**src/rtl/mem_data_dump_ctrl_if.sv**
```systemverilog
// mem_data_dump_ctrl_if: pipeline, debug-dump and data-memory signals of mem_data_dump_ctrl.
// slave is the controller's view, master is the surrounding pipeline/debug/memory side.
interface mem_data_dump_ctrl_if #(
    parameter int NB_ADDR = 5,
    parameter int NB_DATA = 32
);
    logic               i_pipe_read;
    logic               i_pipe_write;
    logic [NB_ADDR-1:0] i_pipe_addr;
    logic [NB_DATA-1:0] i_pipe_write_data;
    logic [NB_DATA-1:0] o_pipe_read_data;
    logic               i_dump_start;
    logic               i_dump_ready;
    logic               o_dump_valid;
    logic [NB_DATA-1:0] o_dump_data;
    logic [NB_ADDR-1:0] o_dump_addr;
    logic               o_dump_busy;
    logic               o_dump_done;
    logic               o_mem_enable;
    logic               o_mem_write;
    logic               o_mem_read;
    logic [NB_ADDR-1:0] o_mem_addr;
    logic [NB_DATA-1:0] o_mem_write_data;
    logic [NB_DATA-1:0] i_mem_read_data;
    modport slave (
        input  i_pipe_read, i_pipe_write, i_pipe_addr, i_pipe_write_data,
        input  i_dump_start, i_dump_ready, i_mem_read_data,
        output o_pipe_read_data, o_dump_valid, o_dump_data, o_dump_addr,
        output o_dump_busy, o_dump_done,
        output o_mem_enable, o_mem_write, o_mem_read, o_mem_addr, o_mem_write_data
    );
    modport master (
        output i_pipe_read, i_pipe_write, i_pipe_addr, i_pipe_write_data,
        output i_dump_start, i_dump_ready, i_mem_read_data,
        input  o_pipe_read_data, o_dump_valid, o_dump_data, o_dump_addr,
        input  o_dump_busy, o_dump_done,
        input  o_mem_enable, o_mem_write, o_mem_read, o_mem_addr, o_mem_write_data
    );
endinterface

```
**src/rtl/mem_data_dump_ctrl.sv**
```systemverilog
// mem_data_dump_ctrl: shares the data-memory port between the pipeline (priority) and a
// debug sequencer that reads every word and streams it out over valid/ready.
module mem_data_dump_ctrl #(
    parameter int NB_ADDR      = 5,
    parameter int NB_DATA      = 32,
    parameter int MEMORY_DEPTH = 32
) (
    input logic                 i_clock,
    input logic                 i_reset,
    mem_data_dump_ctrl_if.slave bus
);
    typedef enum logic [2:0] {IDLE, ISSUE, WAIT, SEND, DONE} state_t;
    localparam logic [NB_ADDR-1:0] LAST = NB_ADDR'(MEMORY_DEPTH - 1);
    state_t             state_q, state_d;
    logic [NB_ADDR-1:0] cnt_q, cnt_d;
    logic [NB_ADDR-1:0] addr_q, addr_d;
    logic [NB_DATA-1:0] data_q, data_d;
    logic               valid_q, valid_d;
    logic               busy_q, busy_d;
    logic               done_q, done_d;
    logic               pipe_req;
    logic               dump_rd;
    assign pipe_req = bus.i_pipe_read | bus.i_pipe_write;
    assign dump_rd  = !pipe_req && state_q == ISSUE;
    // The port is forced quiet during reset so an aborted cycle cannot touch memory.
    assign bus.o_mem_enable     = !i_reset && (pipe_req || dump_rd);
    assign bus.o_mem_read       = !i_reset && (bus.i_pipe_read || dump_rd);
    assign bus.o_mem_write      = !i_reset && bus.i_pipe_write;
    assign bus.o_mem_addr       = i_reset ? '0 : pipe_req ? bus.i_pipe_addr : dump_rd ? cnt_q : '0;
    assign bus.o_mem_write_data = (i_reset || !pipe_req) ? '0 : bus.i_pipe_write_data;
    assign bus.o_pipe_read_data = bus.i_mem_read_data;
    assign bus.o_dump_valid     = valid_q;
    assign bus.o_dump_data      = data_q;
    assign bus.o_dump_addr      = addr_q;
    assign bus.o_dump_busy      = busy_q;
    assign bus.o_dump_done      = done_q;
    always_comb begin
        state_d = state_q;
        cnt_d   = cnt_q;
        addr_d  = addr_q;
        data_d  = data_q;
        case (state_q)
            IDLE: begin
                cnt_d   = bus.i_dump_start ? '0 : cnt_q;
                state_d = bus.i_dump_start ? ISSUE : IDLE;
            end
            ISSUE: state_d = pipe_req ? ISSUE : WAIT;
            WAIT: begin
                data_d  = bus.i_mem_read_data;
                addr_d  = cnt_q;
                state_d = SEND;
            end
            SEND: begin
                state_d = !bus.i_dump_ready ? SEND : cnt_q == LAST ? DONE : ISSUE;
                cnt_d   = (bus.i_dump_ready && cnt_q != LAST) ? cnt_q + 1'b1 : cnt_q;
            end
            default: state_d = IDLE;
        endcase
        valid_d = state_d == SEND;
        busy_d  = state_d != IDLE;
        done_d  = state_d == DONE;
    end
    always_ff @(posedge i_clock) begin
        if (i_reset) begin
            state_q <= IDLE;
            cnt_q   <= '0;
            addr_q  <= '0;
            data_q  <= '0;
            valid_q <= 1'b0;
            busy_q  <= 1'b0;
            done_q  <= 1'b0;
        end else begin
            state_q <= state_d;
            cnt_q   <= cnt_d;
            addr_q  <= addr_d;
            data_q  <= data_d;
            valid_q <= valid_d;
            busy_q  <= busy_d;
            done_q  <= done_d;
        end
    end
endmodule

```
**src/flat_wrapper.sv**
```systemverilog
// flat-port wrapper written by rule: the top's interface ports become plain ports
module mem_data_dump_ctrl_flat 
#(
    parameter int NB_ADDR      = 5,
    parameter int NB_DATA      = 32,
    parameter int MEMORY_DEPTH = 32
)
  (i_clock, i_reset, bus_i_pipe_read, bus_i_pipe_write, bus_i_pipe_addr, bus_i_pipe_write_data, bus_i_dump_start, bus_i_dump_ready, bus_i_mem_read_data, bus_o_pipe_read_data, bus_o_dump_valid, bus_o_dump_data, bus_o_dump_addr, bus_o_dump_busy, bus_o_dump_done, bus_o_mem_enable, bus_o_mem_write, bus_o_mem_read, bus_o_mem_addr, bus_o_mem_write_data);
  mem_data_dump_ctrl_if #(.NB_ADDR(NB_ADDR), .NB_DATA(NB_DATA)) bus_i ();
  input logic i_clock;
  input logic i_reset;
  input wire logic [$bits(bus_i.i_pipe_read)-1:0] bus_i_pipe_read;
  input wire logic [$bits(bus_i.i_pipe_write)-1:0] bus_i_pipe_write;
  input wire logic [$bits(bus_i.i_pipe_addr)-1:0] bus_i_pipe_addr;
  input wire logic [$bits(bus_i.i_pipe_write_data)-1:0] bus_i_pipe_write_data;
  input wire logic [$bits(bus_i.i_dump_start)-1:0] bus_i_dump_start;
  input wire logic [$bits(bus_i.i_dump_ready)-1:0] bus_i_dump_ready;
  input wire logic [$bits(bus_i.i_mem_read_data)-1:0] bus_i_mem_read_data;
  output wire logic [$bits(bus_i.o_pipe_read_data)-1:0] bus_o_pipe_read_data;
  output wire logic [$bits(bus_i.o_dump_valid)-1:0] bus_o_dump_valid;
  output wire logic [$bits(bus_i.o_dump_data)-1:0] bus_o_dump_data;
  output wire logic [$bits(bus_i.o_dump_addr)-1:0] bus_o_dump_addr;
  output wire logic [$bits(bus_i.o_dump_busy)-1:0] bus_o_dump_busy;
  output wire logic [$bits(bus_i.o_dump_done)-1:0] bus_o_dump_done;
  output wire logic [$bits(bus_i.o_mem_enable)-1:0] bus_o_mem_enable;
  output wire logic [$bits(bus_i.o_mem_write)-1:0] bus_o_mem_write;
  output wire logic [$bits(bus_i.o_mem_read)-1:0] bus_o_mem_read;
  output wire logic [$bits(bus_i.o_mem_addr)-1:0] bus_o_mem_addr;
  output wire logic [$bits(bus_i.o_mem_write_data)-1:0] bus_o_mem_write_data;
  assign bus_i.i_pipe_read = bus_i_pipe_read;
  assign bus_i.i_pipe_write = bus_i_pipe_write;
  assign bus_i.i_pipe_addr = bus_i_pipe_addr;
  assign bus_i.i_pipe_write_data = bus_i_pipe_write_data;
  assign bus_i.i_dump_start = bus_i_dump_start;
  assign bus_i.i_dump_ready = bus_i_dump_ready;
  assign bus_i.i_mem_read_data = bus_i_mem_read_data;
  assign bus_o_pipe_read_data = bus_i.o_pipe_read_data;
  assign bus_o_dump_valid = bus_i.o_dump_valid;
  assign bus_o_dump_data = bus_i.o_dump_data;
  assign bus_o_dump_addr = bus_i.o_dump_addr;
  assign bus_o_dump_busy = bus_i.o_dump_busy;
  assign bus_o_dump_done = bus_i.o_dump_done;
  assign bus_o_mem_enable = bus_i.o_mem_enable;
  assign bus_o_mem_write = bus_i.o_mem_write;
  assign bus_o_mem_read = bus_i.o_mem_read;
  assign bus_o_mem_addr = bus_i.o_mem_addr;
  assign bus_o_mem_write_data = bus_i.o_mem_write_data;
  mem_data_dump_ctrl #(.NB_ADDR(NB_ADDR), .NB_DATA(NB_DATA), .MEMORY_DEPTH(MEMORY_DEPTH)) u_core (.i_clock(i_clock), .i_reset(i_reset), .bus(bus_i));
endmodule
```
**config.mk**
```make
export PLATFORM = ihp-sg13g2
export DESIGN_NAME = mem_data_dump_ctrl_flat
export DESIGN_NICKNAME = d
export VERILOG_FILES = /design/src/rtl/mem_data_dump_ctrl_if.sv /design/src/rtl/mem_data_dump_ctrl.sv /design/src/flat_wrapper.sv
export SDC_FILE = /design/constraint.sdc
export NUM_CORES = 1
export LEC_CHECK = 0
export BUFFER_PORTS_ARGS = -buffer_cell sg13g2_buf_2
export CAP_MARGIN = 30
export CORE_AREA = 18 18 129 132
export DETAILED_ROUTE_END_ITERATION = 10
export DIE_AREA = 0 0 147 150
export HOLD_SLACK_MARGIN = 0.06
export PLACE_DENSITY_LB_ADDON = 0.25
export SLEW_MARGIN = 20
export SYNTH_ARGS = -nofsm -noshare
export SYNTH_HDL_FRONTEND = slang
export SYNTH_SLANG_ARGS = --single-unit
export TNS_END_PERCENT = 10
```
**constraint.sdc**
```tcl
create_clock -name i_clock -period 0.9 [get_ports i_clock]
set_input_delay 0.09 -clock i_clock [delete_from_list [all_inputs] [get_ports i_clock]]
set_output_delay 0.09 -clock i_clock [all_outputs]
set_load 0.02 [all_outputs]
```
==> results.md, run 1 <==
- Gpl congestion: 0.641
- Critical Path Sink Type: output pin
- Mapped Cells: 302
- Width of the die: 147 um
- Final net count: 651
- Clk buf depth: 2
- Grt ovf: 0
- Htree depth: 3
- Post-layout minimum cycle time: 1.12 ns
- Setup CP Type: flop to output pin
- CTS Buf Count: 9
- CTS root buf: buf_4
- Slew Limit Headroom: 89.5%
- Failing checks: setup timing
- Netlist cell types: 30
- Remaining DRCs: 0
- Crit path required time: 0.81 ns
- Critical Path, Cell by Cell: buf_8 > nor2_2 > and4_1 > buf_8 > a22oi_1 > inv_1 > buf_8
- Reg clk slew, reported paths: 0.05 ns
- Final setup fails: 29
- Area of the core: 12100 um^2
- YS warnings: 1
- Status: finished, violations left
- Worst-Margin Slew: 0.264 ns
- Tot GR Track Use: 7.96%
- Placement Cell Area: 6800 um^2
- Worst-skew pair later-pin latency: 0.23 ns
- Vias in the first global route: 2809
- Initial drt markers: 93
- Fin Hold WS: 0.0824 ns
- Initial antenna violation count: 0
- Largest stage delay, worst path: 0.19 ns
- Routed vias/inst: 4.55
- Top area cells in the synthesized netlist: dfrbpq_1 (47%), a21oi_2 (8.9%), nand2_1 (7.6%)
- Largest net degree at the start of global routing: 9
- Buffers on Ports: 186
- P&R area growth vs syn: 59.3%
- Reg-to-Reg Start: u_core.state_q[2]
- CP max FO: 6
- Crit start category: flop
- Hold Fails Final Rpt: 0
- Post-Syn Area: 4890 um^2
- Detailed placement HPWL: 10600 um
- CP max stage cell: dfrbpq_2
- First drt pass iteration count: 4
- Hold Startpoint: bus_i_dump_start
- Row cnt: 29
- Final wirelength: 13300 um
- Leak pwr: 332 nW
- Final clock skew: 0.00823 ns
- Top-count cell post-synth: nand2_1
- Antenna viol nets, final: 0
- Clk sinks: 47
- Period utilisation layout: 125%
- Metal3 Wirelength: 6090 um
- Die Ht: 150 um
- WL/cell: 22.8 um
- Setup slack after layout: -0.224 ns
- Most used cell, CP: buf_8
- First-pass GRT wire length: 19300 um
- Detail Route Metal4 WL: 39 um
- Reg-to-reg slack, setup: -0.11 ns
- IO Count: 187
- Via count: 2642
- Initial Util: 40.4%
- Worst Hold Class: input port to flop
- Power per cell area: 593 nW/um^2
- Share of the synthesized area in the top cell type: 47.1%
- Pins over their fanout limit: 0
- Number of diodes: 0
- Total of max-cap violations: 0
- Seq/Total Area, Yosys: 47.1%
- Ys flop type: dfrbpq_1
- Total Die Area: 22100 um^2
- Tap Cells: 0
- Worst vdd ir: 23.2 mV
- Mean Syn Cell Area: 16.2 um^2
- #FFs+latches synth: 47
- WP data arrival: 1.03 ns
- Synth top cells by count: nand2_1 (51), dfrbpq_1 (47), buf_1 (36), and2_1 (33)
- Critical path origin: u_core.state_q[2]
- Share of cells above drive strength 1: 51.5%
- Metal2 WL: 7130 um
- Unrepaired setup endpoints after global routing: yes
- CTS tree: built
- Final Slew Violations: 0
- Fin area: 7790 um^2
- FMAX: 889 MHz
- Post-synth top area cell: dfrbpq_1
==> worst paths after layout <==
path                                end  cells past startpoint
min              u_core.bus.o_dump_busy                      3
max reg2reg           u_core.state_q[0]                      8
max                   bus_o_mem_addr[2]                      7
min reg2reg  u_core.bus.o_dump_data[10]                      2
==> where the power goes <==
| group | internal [W] | switching, W | total [W] |
|---|---|---|---|
| logic | 0.000412 | 0.000393 | 0.000805 |
| clock network | 0.000446 | 0.000470 | 0.000916 |
| registers | 0.00288 | 0.0000176 | 0.00289 |
| total | 0.00374 | 0.000880 | 0.00462 |
==> layout make-up <==
cell class / instances / area, um^2
Multi-Input combinational cell: 197 / 2020
Clock inverter: 1 / 5.44
Tie cell: 47 / 341
Fill cell: 626 / 4310
Inverter: 8 / 43.5
Clock buffer: 15 / 174
Sequential cell: 47 / 2310
Timing Repair Buffer: 266 / 2900
==> sequential cells by signal, summed over array words and instances (netlist names) <==
signal and count:
u_core.bus.o_dump_addr 5, u_core.bus.o_dump_busy 1, u_core.bus.o_dump_data 32, u_core.bus.o_dump_valid 1, u_core.cnt_q 5, u_core.state_q 3
==> through the flow <==
stage | TNS, ns | setup WS (ns) | util [%] | std cells | total power [W]
after floorplan | 0 | 0.0233 | - | 348 | 0.00330
after global placement | -0.0354 | -0.00636 | 56.2 | 527 | 0.00359
after detailed placement | -0.594 | -0.0598 | 56.2 | 527 | 0.00360
after CTS | -1.92 | -0.228 | 63.4 | 580 | 0.00463
after global routing | -4.62 | -0.311 | 64.3 | 581 | 0.00479
final | -2.21 | -0.224 | 64.3 | 581 | 0.00462
==> cells by family (layout without fill, tap and decap cells) <==
family                 Yosys count  after routing  synth area share, %
flip-flops                      47             47                 47.1
AND/OR/NAND/NOR                144            144                 26.5
multiplexers                     2              2                0.742
AO/OA/AOI/OAI                   51             51                 13.2
buffers and inverters           57            290                 12.4
other                            1             47                0.148
==> timing repair <==
action | 4_1_cts | 5_1_grt
pin swaps | 10 | 14
setup buffers | 4 | 1
setup endpoints to repair | 34 | 57
hold endpoints to repair | 33 | 0
gates cloned | 0 | 0
hold buffers | 33 | 0
resized for setup | 17 | 17
==> per-layer routing <==
metal / track usage [%] / share of wire (%)
Metal2: 19.9 / 54
Metal3: 12.8 / 46
Metal4: 0 / 0.29
Metal5: 0 / 0
==> cell usage in the layout, fill, tap and decap left out, types with 3 or more instances in the layout <==
cell and n:
buf_8 16, buf_2 188, dlygate4sd3_1 33, dfrbpq_2 3, nor2_2 4, nand2_2 37
buf_4 13, and2_1 33, tiehi 47, buf_1 30, nand2_1 44, inv_1 9
a21oi_1 8, nor2b_1 6, a21oi_2 32, o21ai_1 4, dfrbpq_1 44, a22oi_1 5
nand3_1 3, nor2_1 5
==> critical path: cells and delay by family, from the launching register on <==
family,cells,cell delay [ns]
buffers and inverters,4,0.31
and+or+nand+nor,2,0.24
DFF,1,0.19
AOI/OAI and AO/OA,1,0.05
Power figures use the tool's default switching activity.
==> run 2: changes to the inputs <==
- RECOVER_POWER: unset -> 100
- TNS_END_PERCENT: 10 -> unset
==> run 2 against run 1 <==
Critical path type unchanged. Critical path depth is the same. Routed wire length grew 2.9%. Flip-flop and latch count is the same. Via count grew 2.0%. The flow still finishes with violations (setup timing). Largest power group unchanged. Clock power is essentially flat. Critical endpoint is now bus_o_mem_addr[4]. Count of clock-buffer cells in the layout is the same. Combinational power grew 5.8%. Clock skew is essentially flat. Hold slack lost 0.0028 ns. Cell count grew 0.34%. Non-clock buffer count grew 2.
==> results.md, run 2 (same netlist as run 1, synthesis figures left out) <==
- Slew Limit Headroom: 89.6% (+0.17 points)
- Most common cell after layout, fill and taps aside: buf_2
- Antenna viol nets, final: 0 (unchanged)
- Clk buf depth: 2 (unchanged)
- CP max stage cell: dfrbpq_2
- Most frequent cells in the layout: buf_2 (145), buf_1 (68), nand2_2 (54)
- Fin Hold WS: 0.0795 ns (-0.00283 ns)
- Leak pwr: 319 nW (-3.7%)
- Number of diodes: 0 (unchanged)
- Tot GR Track Use: 8.18% (+0.22 points)
- Buffers on Ports: 186 (unchanged)
- Largest net degree at the start of global routing: 9 (unchanged)
- FMAX: 877 MHz (-1.4%)
- Tap Cells: 0 (unchanged)
- Fillers: 624 (-0.32%)
- R2R Path End: u_core.bus.o_dump_data[11]
- P&R area growth vs syn: 63.5%
- Total Die Area: 22100 um^2 (unchanged)
- Final core area utilization: 66.0% (+1.7 points)
- R2R depth: 6 (-2)
- Reg-to-Reg Start: u_core.state_q[1]
- Critical Path, Cell by Cell: buf_8 > nor2_2 > and4_1 > buf_8 > a22oi_1 > inv_1 > buf_8
- IO Count: 187 (unchanged)
- Final setup fails: 46 (+59%)
- Routed vias/inst: 4.62 (+1.7%)
- Hold Path Depth: 3 (unchanged)
- First drt pass iteration count: 4 (unchanged)
- Detailed placement HPWL: 10600 um (unchanged)
- Reg clk slew, reported paths: 0.05 ns (about the same)
- Total of max-cap violations: 0 (unchanged)
- Width of the die: 147 um (unchanged)
- Worst-Margin Slew: 0.260 ns (-0.00426 ns)
- Place WS: -0.0598 ns (unchanged)
- CP max FO: 6 (unchanged)
- Grt ovf: 0 (unchanged)
- Critical Path Sink Type: output pin
- CTS Buf Count: 9 (unchanged)
- Post-layout minimum cycle time: 1.14 ns (+0.0157 ns)
- Status: finished, violations left
- Hold Fails Final Rpt: 0 (unchanged)
- Worst Hold End: u_core.bus.o_dump_busy
- Share of cells above drive strength 1: 49.2% (-2.2 points)
- Via count: 2695 (+2.0%)
- Hold Startpoint: bus_i_dump_start
- Placed Cells: 527 (unchanged)
- CP bufs+invs: 4 (unchanged)
- Fin area: 7990 um^2 (+2.6%)
- WP data arrival: 1.05 ns (+0.02 ns)
- Row cnt: 29 (unchanged)
- CTS root buf: buf_4
- Htree depth: 3 (unchanged)
- Initial Util: 40.4% (unchanged)
- Largest stage delay, worst path: 0.20 ns (about the same)
- Pins over their fanout limit: 0 (unchanged)
- Initial antenna violation count: 0 (unchanged)
- Final wirelength: 13600 um (+2.9%)
- CTS tree: built
- First-pass GRT wire length: 19900 um (+2.9%)
- Crit path required time: 0.81 ns (about the same)
- Die Ht: 150 um (unchanged)
- Worst-skew pair later-pin latency: 0.23 ns (about the same)
- Initial drt markers: 95 (+2.2%)
- Worst Hold Class: input port to flop
- Clk sinks: 47 (unchanged)
- Max FFs per register: 32 (unchanged)
- Gpl congestion: 0.641 (unchanged)
- Worst path depth: 7 (unchanged)
- Vias in the first global route: 2862 (+1.9%)
- Final net count: 653 (+0.31%)
- Area of the core: 12100 um^2 (unchanged)
- Period utilisation layout: 127% (+1.7 points)
- Remaining DRCs: 0 (unchanged)
- WL/cell: 23.4 um (+2.5%)
- Crit start category: flop
- Layout Cells excl Fill: 583 (+0.34%)
- Most used cell, CP: buf_8
- Power per cell area: 584 nW/um^2 (-1.5%)
- Worst vdd ir: 8.14 mV (-65%)
- Failing checks: setup timing
- Final Slew Violations: 0 (unchanged)
- Reg-to-reg slack, setup: -0.07 ns (+0.04 ns)
- Unrepaired setup endpoints after global routing: yes
- Placement Cell Area: 6800 um^2 (unchanged)
- Setup slack after layout: -0.240 ns (-0.0157 ns)
- CP delay by family, top: buffers and inverters
- Setup CP Type: flop to output pin
- Final clock skew: 0.00794 ns (-0.000290 ns)
-- run 2: cell count changes in the layout (fill, tap and decap cells not counted), moves of 3 or more --
cell     change
nand2_1     -17
buf_1       +38
buf_8        +9
a21oi_1      -5
buf_4        -3
buf_2       -43
nand2_2     +17
a21oi_2      +5
-- run 2: repair_timing --
action | CTS | global route
hold buffers | 33 | 0
endpoints found under the setup margin | 34 | 57
hold endpoints to repair | 33 | 0
setup buffers | 7 | 2
resized for setup | 49 | 25
pin swaps | 72 | 9
cloned | 0 | 0
-- run 2: through the flow --
step	total power, W	setup TNS (ns)
finish	0.00466	-3.63
global route	0.00484	-6.49
CTS	0.00467	-2.53
detailed placement	0.00360	-0.594
global placement	0.00359	-0.0354
floorplan	0.00330	0
-- run 2: layout make-up --
cell class	count	area [um^2]	share of cell area, %
multi-input combinational	197	2120	26.5
timing repair buffer	268	3000	37.5
inverter	8	43.5	0.545
tie	47	341	4.27
clock buffer	15	174	2.18
clock inverter	1	5.44	0.0681
sequential	47	2310	28.9
-- run 2: layer usage --
layer	wire [um]	global-route usage, %	up-vias
Metal1	-	-	1485
Metal2	7360	20.7	1181
Metal3	6140	13.0	29
Metal4	143	0	0
Metal5	0	0	-
-- run 2: worst max-delay path by stage --
| stage | slack [ns] | endpoint | start |
|---|---|---|---|
| 2_1_floorplan | 0.02 | u_core.bus.o_dump_addr[2] | u_core.state_q[2] |
| 3_3_place_gp | -0.006 | u_core.bus.o_dump_data[27] | u_core.state_q[2] |
| 3_5_place_dp | -0.06 | u_core.bus.o_dump_data[30] | u_core.state_q[2] |
| 4_1_cts | -0.23 | bus_o_mem_addr[2] | u_core.state_q[2] |
| 5_1_grt | -0.33 | bus_o_mem_addr[4] | u_core.state_q[2] |
| 6_report | -0.24 | bus_o_mem_addr[4] | u_core.state_q[2] |
-- run 2: power by group --
| part | internal, W | total (W) | switching, W |
|---|---|---|---|
| Combinational | 0.000442 | 0.000852 | 0.000410 |
| Sequential | 0.00288 | 0.00290 | 0.0000184 |
| Clock | 0.000446 | 0.000917 | 0.000471 |
| Total | 0.00376 | 0.00466 | 0.000899 |
-- run 2: tightest hold or removal path: stages --
cell,delay [ns]
buf_2,0.06
nor3_1,0.03
nor2b_1,0.07
==> run 3: changes to the inputs <==
- MAX_ROUTING_LAYER: unset -> Metal4
==> run 3 against run 2 <==
Combinational power about the same. Largest cell class unchanged. Die area stayed put. Worst setup slack better by 0.0067 ns. Non-clock buffer count did not move. The run still ends with setup timing unresolved.
==> results.md, run 3 (same netlist as run 1, synthesis figures left out) <==
- FMAX: 882 MHz (+0.59%)
- Place WS: -0.0598 ns (unchanged)
- DR top layer: Metal4
- IO Count: 187 (unchanged)
- Failing checks: setup timing
- Setup CP Type: flop to output pin
- Reg clk slew, reported paths: 0.05 ns (about the same)
- Post-layout minimum cycle time: 1.13 ns (-0.00665 ns)
- Fillers: 624 (unchanged)
- Share of cells above drive strength 1: 49.4% (+0.17 points)
- Initial antenna violation count: 0 (unchanged)
- Tot GR Track Use: 11.4% (+3.3 points)
- Buffers on Ports: 186 (unchanged)
- First drt pass iteration count: 4 (unchanged)
- Worst-skew pair later-pin latency: 0.24 ns (about the same)
- Antenna viol nets, final: 0 (unchanged)
- Final clock skew: 0.00846 ns (+0.000525 ns)
- WP data arrival: 1.04 ns (about the same)
- Routed vias/inst: 4.61 (-0.22%)
- Detailed placement HPWL: 10600 um (unchanged)
- Metal3 Wirelength: 6130 um (-0.16%)
- Final core area utilization: 66.0% (about the same)
- Gpl congestion: 0.813 (+27%)
- Leak pwr: 320 nW (about the same)
- Worst vdd ir: 8.13 mV (-0.15%)
- Period utilisation layout: 126% (-0.74 points)
- Hold Fails Final Rpt: 0 (unchanged)
- Width of the die: 147 um (unchanged)
- Most common cell after layout, fill and taps aside: buf_2
- Number of diodes: 0 (unchanged)
- Worst Hold Class: input port to flop
- Unrepaired setup endpoints after global routing: yes
- CP max stage cell: dfrbpq_2
- CP max FO: 6 (unchanged)
- Final Total Pwr: 0.00467 W (about the same)
- Final wirelength: 13600 um (about the same)
- Htree depth: 3 (unchanged)
- Clk buf depth: 2 (unchanged)
- Die Ht: 150 um (unchanged)
- Status: finished, violations left
- Final Slew Violations: 0 (unchanged)
- Layout Cells excl Fill: 583 (unchanged)
- Largest stage delay, worst path: 0.20 ns (about the same)
- Remaining DRCs: 0 (unchanged)
- Max FFs per register: 32 (unchanged)
- Via count: 2689 (-0.22%)
- CTS root buf: buf_4
- Final net count: 653 (unchanged)
- Initial Util: 40.4% (unchanged)
- Largest net degree at the start of global routing: 9 (unchanged)
- Grt ovf: 0 (unchanged)
- Power per cell area: 584 nW/um^2 (about the same)
- Total of max-cap violations: 0 (unchanged)
- WL/cell: 23.4 um (about the same)
- Critical Path, Cell by Cell: buf_8 > nor2_2 > and4_1 > buf_8 > a22oi_1 > inv_1 > buf_8
- Pins over their fanout limit: 0 (unchanged)
- Critical Path Sink Type: output pin
- Most frequent cells in the layout: buf_2 (146), buf_1 (67), nand2_2 (54)
- Slew Limit Headroom: 89.6% (about the same)
- P&R area growth vs syn: 63.5% (about the same)
- Worst-Margin Slew: 0.261 ns (+0.00116 ns)
- Total Die Area: 22100 um^2 (unchanged)
- First-pass GRT wire length: 20000 um (+0.54%)
- Tap Cells: 0 (unchanged)
- CTS Buf Count: 9 (unchanged)
- Final setup fails: 46 (unchanged)
- Placed Cells: 527 (unchanged)
- Area of the core: 12100 um^2 (unchanged)
- Most used cell, CP: buf_8
- Row cnt: 29 (unchanged)
- Setup slack after layout: -0.233 ns (+0.00665 ns)
- Crit path required time: 0.81 ns (about the same)
- Clk sinks: 47 (unchanged)
- Metal2 WL: 7400 um (+0.58%)
- Initial drt markers: 97 (+2.1%)
- Detail Route Metal4 WL: 110 um (-23%)
- Crit start category: flop
- CTS tree: built
- Reg-to-reg slack, setup: -0.08 ns (about the same)
- Vias in the first global route: 2867 (+0.17%)
==> run 3: cell types whose count changed in the layout (fill, tap and decap cells not counted) <==
cell / previous run / this run
buf_2: 145 / 146
buf_1: 68 / 67
==> run 3: layout make-up <==
class | count | area, um^2 | area share [%]
Multi-Input combinational cell | 197 | 2120 | 26.5
Tie cell | 47 | 341 | 4.27
Clock buffer | 15 | 174 | 2.18
Clock inverter | 1 | 5.44 | 0.0681
Timing Repair Buffer | 268 | 3000 | 37.5
Sequential cell | 47 | 2310 | 28.9
Inverter | 8 | 43.5 | 0.545
==> run 3: layer usage <==
metal	vias to the layer above	track usage [%]
Metal1	1484	-
Metal2	1181	20.9
Metal3	24	12.9
Metal4	0	0
Metal5	-	-
==> run 3: report_power, final <==
part / internal (W) / switching, W
registers: 0.00288 / 0.0000183
clock network: 0.000446 / 0.000472
logic: 0.000443 / 0.000409
==> run 3: path summary, 6_finish.rpt <==
kind                              from                         end  cells past startpoint
min                   bus_i_dump_start      u_core.bus.o_dump_busy                      3
max                  u_core.state_q[2]           bus_o_mem_addr[4]                      7
min reg2reg  u_core.bus.o_dump_addr[4]   u_core.bus.o_dump_addr[4]                      2
max reg2reg          u_core.state_q[1]  u_core.bus.o_dump_data[11]                      6
==> run 3: metrics by stage <==
step	hold slack (ns)	setup TNS [ns]	cell area, um^2
floorplan	0.172	0	5220
global placement	0.267	-0.0354	6800
detailed placement	0.269	-0.594	6800
CTS	0.0790	-2.53	7890
global route	0.0770	-6.56	7990
finish	0.0801	-3.70	7990
==> run 3: critical path, delay by kind of cell (launching register included) <==
kind,cells,cell delay (ns)
buffers and inverters,4,0.33
AOI/OAI and AO/OA,1,0.06
and+or+nand+nor,2,0.24
DFF,1,0.20
==> run 3: repair_timing <==
action / 4_1_cts / 5_1_grt
gates cloned: 0 / 0
pin swaps: 72 / 9
resized for setup: 49 / 25
endpoints found under the hold margin: 33 / 0
hold buffers: 33 / 0
endpoints found under the setup margin: 34 / 57
setup buffers: 7 / 2
